**src/rtl/pool2d_stream_pkg.sv**
```systemverilog
// pool2d_stream_pkg
// Shared constants and elaboration-time helpers for the streaming pooling unit.
//   DW_DEFAULT : default pixel width
//   clog2      : ceil(log2(n)), used for counter and shift widths
//   cnt_w      : counter width, at least one bit
//   accw       : accumulator width for a DW-bit pixel and a KxK window.
//                It is wider than DW only when POOL_AVG_EN is defined.
package pool2d_stream_pkg;

    localparam int DW_DEFAULT = 16;

`ifdef POOL_AVG_EN
    localparam int AVG_BUILD = 1;
`else
    localparam int AVG_BUILD = 0;
`endif

    function automatic int clog2(input int n);
        int r;
        r = 0;
        for (int i = 0; i < 31; i++) begin
            if ((1 << r) < n) r = r + 1;
        end
        return r;
    endfunction

    function automatic int cnt_w(input int n);
        return (clog2(n) < 1) ? 1 : clog2(n);
    endfunction

    // A sum of K*K values needs 2*log2(K) guard bits above the pixel width.
    function automatic int accw(input int dw, input int k);
        return dw + AVG_BUILD * 2 * clog2(k);
    endfunction

endpackage

```
**src/rtl/pool2d_stream_line_buf.sv**
```systemverilog
// pool_line_buf
// One partial result per window column (IMG_W/K entries).
// Synchronous write, asynchronous read, no reset, so it maps to distributed RAM.
// Ports:
//   i_clk   : clock
//   i_we    : write enable
//   i_waddr : write address (window column)
//   i_wdata : partial result to store
//   i_raddr : read address (window column)
//   o_rdata : stored partial result, combinational
module pool_line_buf #(
    parameter int DEPTH = 4,
    parameter int W     = 16,
    parameter int AW    = 2
) (
    input  logic          i_clk,
    input  logic          i_we,
    input  logic [AW-1:0] i_waddr,
    input  logic [W-1:0]  i_wdata,
    input  logic [AW-1:0] i_raddr,
    output logic [W-1:0]  o_rdata
);

    logic [W-1:0] mem [DEPTH];

    always_ff @(posedge i_clk) begin
        if (i_we) mem[i_waddr] <= i_wdata;
    end

    assign o_rdata = mem[i_raddr];

endmodule

```
**src/rtl/pool2d_stream.sv**
```systemverilog
// pool2d_stream
// Streaming KxK (stride K) pooling over one raster-order feature-map channel.
// The default build computes the signed max. Defining POOL_AVG_EN adds the
// i_avg input, which selects average pooling (sum >>> 2*log2(K)).
// Ports:
//   i_clk   : clock, rising edge
//   i_rst   : asynchronous active-high reset
//   i_valid : input pixel qualifier
//   i_sof   : first pixel of a frame; it restarts all window counters
//   i_data  : signed input pixel
//   i_avg   : (POOL_AVG_EN only) 1 = average, 0 = max; change only between frames
//   o_valid : one-cycle pulse per pooled result
//   o_data  : signed pooled result
//   o_last  : final result of the frame
module pool2d_stream
    import pool2d_stream_pkg::*;
#(
    parameter int DW    = pool2d_stream_pkg::DW_DEFAULT,
    parameter int K     = 2,
    parameter int IMG_W = 8,
    parameter int IMG_H = 8
) (
    input  logic                 i_clk,
    input  logic                 i_rst,
    input  logic                 i_valid,
    input  logic                 i_sof,
    input  logic signed [DW-1:0] i_data,
`ifdef POOL_AVG_EN
    input  logic                 i_avg,
`endif
    output logic                 o_valid,
    output logic signed [DW-1:0] o_data,
    output logic                 o_last
);

    localparam int NWX = IMG_W / K;
    localparam int NWY = IMG_H / K;
    localparam int AW  = accw(DW, K);
    localparam int SH  = 2 * clog2(K);
    localparam int CSW = cnt_w(K);
    localparam int WXW = cnt_w(NWX);
    localparam int WYW = cnt_w(NWY);

    localparam logic [CSW-1:0] SUB_LAST = CSW'(K - 1);
    localparam logic [WXW-1:0] WX_LAST  = WXW'(NWX - 1);
    localparam logic [WYW-1:0] WY_LAST  = WYW'(NWY - 1);

`ifdef POOL_AVG_EN
    generate
        if ((1 << clog2(K)) != K) begin : g_k_pow2_chk
            $error("pool2d_stream: K must be a power of two for average pooling");
        end
    endgenerate
`endif

    logic avg_sel;
`ifdef POOL_AVG_EN
    assign avg_sel = i_avg;
`else
    assign avg_sel = 1'b0;
`endif

    // Reduction operator: addition in average mode, otherwise the signed max.
    // Max values are sign-extended into AW, so comparing at AW equals comparing at DW.
    function automatic logic signed [AW-1:0] pool_f(input logic signed [AW-1:0] a,
                                                    input logic signed [AW-1:0] b,
                                                    input logic avg);
        if (avg) return a + b;
        return (a > b) ? a : b;
    endfunction

    logic [CSW-1:0] csub_reg, csub_eff, csub_next;
    logic [CSW-1:0] rsub_reg, rsub_eff, rsub_next;
    logic [WXW-1:0] wx_reg, wx_eff, wx_next;
    logic [WYW-1:0] wy_reg, wy_eff, wy_next;
    logic signed [AW-1:0] run_reg;

    logic signed [AW-1:0] din, seg, buf_rd, comb, res_acc, buf_wdata;
    logic seg_end, row_last, buf_we;

    assign din = AW'(i_data);

    always_comb begin
        // i_sof forces this pixel to window origin and drops any partial windows.
        // The same forcing makes i_sof win over a window-completing pixel.
        csub_eff = i_sof ? '0 : csub_reg;
        rsub_eff = i_sof ? '0 : rsub_reg;
        wx_eff   = i_sof ? '0 : wx_reg;
        wy_eff   = i_sof ? '0 : wy_reg;

        seg_end  = (csub_eff == SUB_LAST);
        row_last = (rsub_eff == SUB_LAST);

        seg  = pool_f(run_reg, din, avg_sel);
        comb = pool_f(buf_rd, seg, avg_sel);

        buf_we    = i_valid && seg_end && !row_last;
        buf_wdata = (rsub_eff == '0) ? seg : comb;

        res_acc = avg_sel ? (comb >>> SH) : comb;

        csub_next = csub_eff + CSW'(1);
        rsub_next = rsub_eff;
        wx_next   = wx_eff;
        wy_next   = wy_eff;
        if (seg_end) begin
            csub_next = '0;
            wx_next   = wx_eff + WXW'(1);
            if (wx_eff == WX_LAST) begin
                wx_next   = '0;
                rsub_next = rsub_eff + CSW'(1);
                if (row_last) begin
                    rsub_next = '0;
                    wy_next   = (wy_eff == WY_LAST) ? '0 : wy_eff + WYW'(1);
                end
            end
        end
    end

    pool_line_buf #(
        .DEPTH(NWX),
        .W    (AW),
        .AW   (WXW)
    ) u_line_buf (
        .i_clk  (i_clk),
        .i_we   (buf_we),
        .i_waddr(wx_eff),
        .i_wdata(buf_wdata),
        .i_raddr(wx_eff),
        .o_rdata(buf_rd)
    );

    always_ff @(posedge i_clk or posedge i_rst) begin
        if (i_rst) begin
            csub_reg <= '0;
            rsub_reg <= '0;
            wx_reg   <= '0;
            wy_reg   <= '0;
            run_reg  <= '0;
            o_valid  <= 1'b0;
            o_data   <= '0;
            o_last   <= 1'b0;
        end else if (i_valid) begin
            csub_reg <= csub_next;
            rsub_reg <= rsub_next;
            wx_reg   <= wx_next;
            wy_reg   <= wy_next;
            run_reg  <= (csub_eff == '0) ? din : seg;
            o_valid  <= seg_end && row_last;
            o_last   <= seg_end && row_last && (wx_eff == WX_LAST) && (wy_eff == WY_LAST);
            if (seg_end && row_last) o_data <= DW'(res_acc);
        end else begin
            o_valid <= 1'b0;
            o_last  <= 1'b0;
        end
    end

endmodule

```
**config.mk**
```make
export PLATFORM = asap7
export DESIGN_NAME = pool2d_stream
export DESIGN_NICKNAME = d
export VERILOG_FILES = /design/src/rtl/pool2d_stream_pkg.sv /design/src/rtl/pool2d_stream_line_buf.sv /design/src/rtl/pool2d_stream.sv
export SDC_FILE = /design/constraint.sdc
export NUM_CORES = 1
export LEC_CHECK = 0
export ABC_AREA = 1
export CAP_MARGIN = 20
export CORE_UTILIZATION = 65
export CORNER = BC
export CTS_BUF_LIST = BUFx2_ASAP7_75t_R BUFx4_ASAP7_75t_R BUFx8_ASAP7_75t_R
export DETAILED_ROUTE_END_ITERATION = 8
export DONT_BUFFER_PORTS = 1
export PLACE_DENSITY = 0.84
export REMOVE_ABC_BUFFERS = 1
export SLEW_MARGIN = 20
export SYNTH_ARGS = -nofsm -noshare
export SYNTH_HDL_FRONTEND = slang
export SYNTH_SLANG_ARGS = --single-unit
```
**constraint.sdc**
```tcl
# times in ps, capacitances in fF
create_clock -name i_clk -period 1240 [get_ports i_clk]
set_input_delay 248 -clock i_clk [delete_from_list [all_inputs] [get_ports i_clk]]
set_output_delay 248 -clock i_clk [all_outputs]
set_load 0.5 [all_outputs]
```
==> impl_metrics.ini <==
[logic_synthesis]
syn_avg_cell_area_um2 = 0.118
synth_seq_cells = 104
dominant_combinational_cell_family_by_area_after_synthesis = simple AND/OR/NAND/NOR gates
yosys_warnings = 1
synth_top_cells_by_area = DFFHQNx1 (16%), NOR2x1 (13%), DFFASRHQNx1 (13%)
compound_cell_area_share_of_the_yosys_netlist = 0.260
synth_fa_ha_area_frac = 0.00227
postSynthCellCount = 979
yosys.area_share.simple = 0.299
yosys.area.top_type_share = 0.161
synth-xor-area-share = 0.0471
synth-main-ff-cell = DFFHQNx1
post_synth_num_cell_types = 31
synth_seq_area_share = 0.292
yosys_top_cell_by_area = DFFHQNx1
synthArstFlopShare = 0.385
total_standard_cell_area_after_synthesis_um2 = 116

[power_and_ir_drop]
total_power_mw = 0.669
power.static_leakage_nw = 64.7
vdd_drop_max_mv = 1.45
pwr_density_cell_nw_per_um2 = 5630

[floorplan]
die_area_um2 = 236
coreArea_um2 = 176
row_count = 49
fp.dieW_um = 15.3
ios = 38
initial_utilization = 0.659
die-height_um = 15.3

[clock_tree]
worst_skew_pair.late_latency_ps = 52
clockRootBuffer = BUFx4
worst_path_clk_slew_ps = 23
max-clock-path-buffers = 2
cts_max_level = 3
ctsResizeCount = 0
cts_tree = built
postCtsSetupBuffers = 0
cts_hold_buf = 0
clock_sink_count = 104
numCtsBuffers = 9

[timing]
total_count_of_max_transition_violations_in_the_final_report = 0
timing.final.crit_period_ps = 699
timing.setup.tns_ps = 0
timing.final.hold_violations = 0
worst-slew-pin-transition_ps = 215
finalSetupViolations = 0
clock-skew-final_ps = 5.19
relSlewSlack = 0.327
layout_worst_path_cycle_share = 0.564
rsz0062_at_grt = false
fin_hold_ws_ps = 37.2
timing.final.ws_setup_ps = 541
timing.fmax_mhz = 1430

[drt]
postRouteAntennaNets = 0
highest-signal-layer = M5
num_vias = 7525
routed-wl-m3_um = 931
route.detailed.drc = 0
vias_per_cell = 6.98
drt-m2-wl_um = 797
dr.first_iter.drc_count = 189
drtPass1Iterations = 4
routed_wire_length_per_instance_um = 1.81
route.final.wire_length_mm = 1.95
m4RoutedLength_um = 172

[run]
max_cap_viol_count = 0

[worst_setup_path]
critical_path.reg2reg.endpoint = u_line_buf.mem[0][13]$_DFFE_PP_
crit-reg2reg-launch = run_reg[14]$_DFFE_PP0P_
crit_path_max_incr_delay_ps = 67
critical_path.cell_chain = XNOR2x2 > NOR2x1 > NAND2x2 > NOR2x1 > AOI21x1 > OAI21x1 > BUFx12 > NOR2x1 > NOR2x1 > XOR2x2 > NOR2x1 > NAND2x1 > NOR2x1 > AOI21x1 > BUFx6f > OAI21x1 > NOR2x1 > OAI21x1 > NAND2x1 > AOI21x1
startpoint_type = primary input
reg2regPathDepth = 20
critPathMostFrequentCell = NOR2x1
worst_setup_path_end_kind = flop
timing.critical_path.fanout_max = 15
crit_required_ps = 1285
critical-path-slowest-cell = OAI21x1
critPathKind = in2reg
worst-r2r-setup-slack_ps = 660
worst_ep_arrival_time_ps = 744

[min_path]
hold_path_startpoint = wy_reg[1]$_DFFE_PP0P_
whs_endpoint = o_last$_DFF_PP0_
hp-class = reg2reg
whs_path_depth = 1

[layout]
layout_commonest_cell = NOR2x1
final_cells = 1078
post_route_cells_drive_above_1_share = 0.148
leading_cell_types_in_the_layout_fill_and_taps_excluded = NOR2x1 (177), INVx1 (150), AOI21x1 (122), NAND2x1 (102), DFFHQNx1 (64)
final_core_utilization = 0.676
areaGrowthSynthToFinish_pct = 2.53
num-fill-cells = 961
largest_reg_flops = 64
fin_area_um2 = 119
antenna-diode-count = 0
fin_nets = 995

[placed_design]
hpwl_mm = 1.48
preCtsSetupSlack_ps = 490
gp_congestion = 0.554
io_buffers = 0
post-place-cells = 1062
post_dp_area_um2 = 117

[global_routing]
first_global_vias = 6777
grt_usage = 0.105
globalRoute.totalOverflow = 0
first_pass_grt_wire_length_mm = 3.21
grt_start_max_net_pins = 68

[outcome]
result_of_the_run = finished, final reports clean
[where the power goes]
group          leakage [nW]  internal, mW  switching (mW)  total, mW
Clock                  1.25        0.0253          0.0464     0.0716
Combinational          49.1         0.145           0.216      0.361
Sequential             14.3         0.205          0.0311      0.236
[worst max-delay path: cells and delay by family]
kind | cells | cell delay [ps]
and+or+nand+nor | 10 | 176
buffers and inverters | 2 | 62
xor gates and xnor gates | 2 | 47
AOI/OAI and AO/OA | 6 | 195
[cells in the mapped netlist, types with 16 or more instances]
cell type and count:
AND2x2 25, AO21x1 41, AOI21x1 122, BUFx2 48, DFFASRHQNx1 40, DFFHQNx1 64
INVx1 150, NAND2x1 102, NAND3x1 17, NOR2x1 178, OA211x2 16, OAI21x1 53
XOR2x2 19
[per-layer routing]
metal	up-vias	GRT usage
M1	3028	-
M2	4110	0.265
M3	342	0.206
M4	45	0.0187
M5	0	0.0232
M6	0	0
M7	-	0
[logic make-up after synthesis]
family | Yosys count
other | 1
adders and majority gates | 2
xor gates and xnor gates | 34
DFF | 104
buffers and inverters | 212
and+or+nand+nor | 360
AOI/OAI and AO/OA | 266
[worst max path at each step]
stage / startpoint / endpoint / slack (ps) / depth (start not counted)
6_report: i_data[12] / u_line_buf.mem[2][13]$_DFFE_PP_ / 541 / 20
5_1_grt: i_data[12] / u_line_buf.mem[2][13]$_DFFE_PP_ / 526 / 20
4_1_cts: i_data[12] / u_line_buf.mem[3][3]$_DFFE_PP_ / 548 / 20
3_5_place_dp: i_data[12] / u_line_buf.mem[0][3]$_DFFE_PP_ / 490 / 20
3_3_place_gp: i_data[12] / u_line_buf.mem[3][13]$_DFFE_PP_ / 290 / 18
2_1_floorplan: i_data[12] / u_line_buf.mem[2][10]$_DFFE_PP_ / 349 / 18
[area by class of cell]
| type | instances | area [µm²] | share of cell area |
|---|---|---|---|
| Clock buffer | 11 | 1.17 | 0.00982 |
| Clock inverter | 5 | 0.904 | 0.00761 |
| Inverter | 150 | 6.56 | 0.0552 |
| Multi-Input combinational cell | 662 | 70.5 | 0.594 |
| Sequential cell | 104 | 33.8 | 0.285 |
| Tap cell | 98 | 2.86 | 0.0241 |
| Tie cell | 40 | 1.75 | 0.0147 |
| Timing Repair Buffer | 8 | 1.20 | 0.0101 |
(Power assumes the default switching activity.)
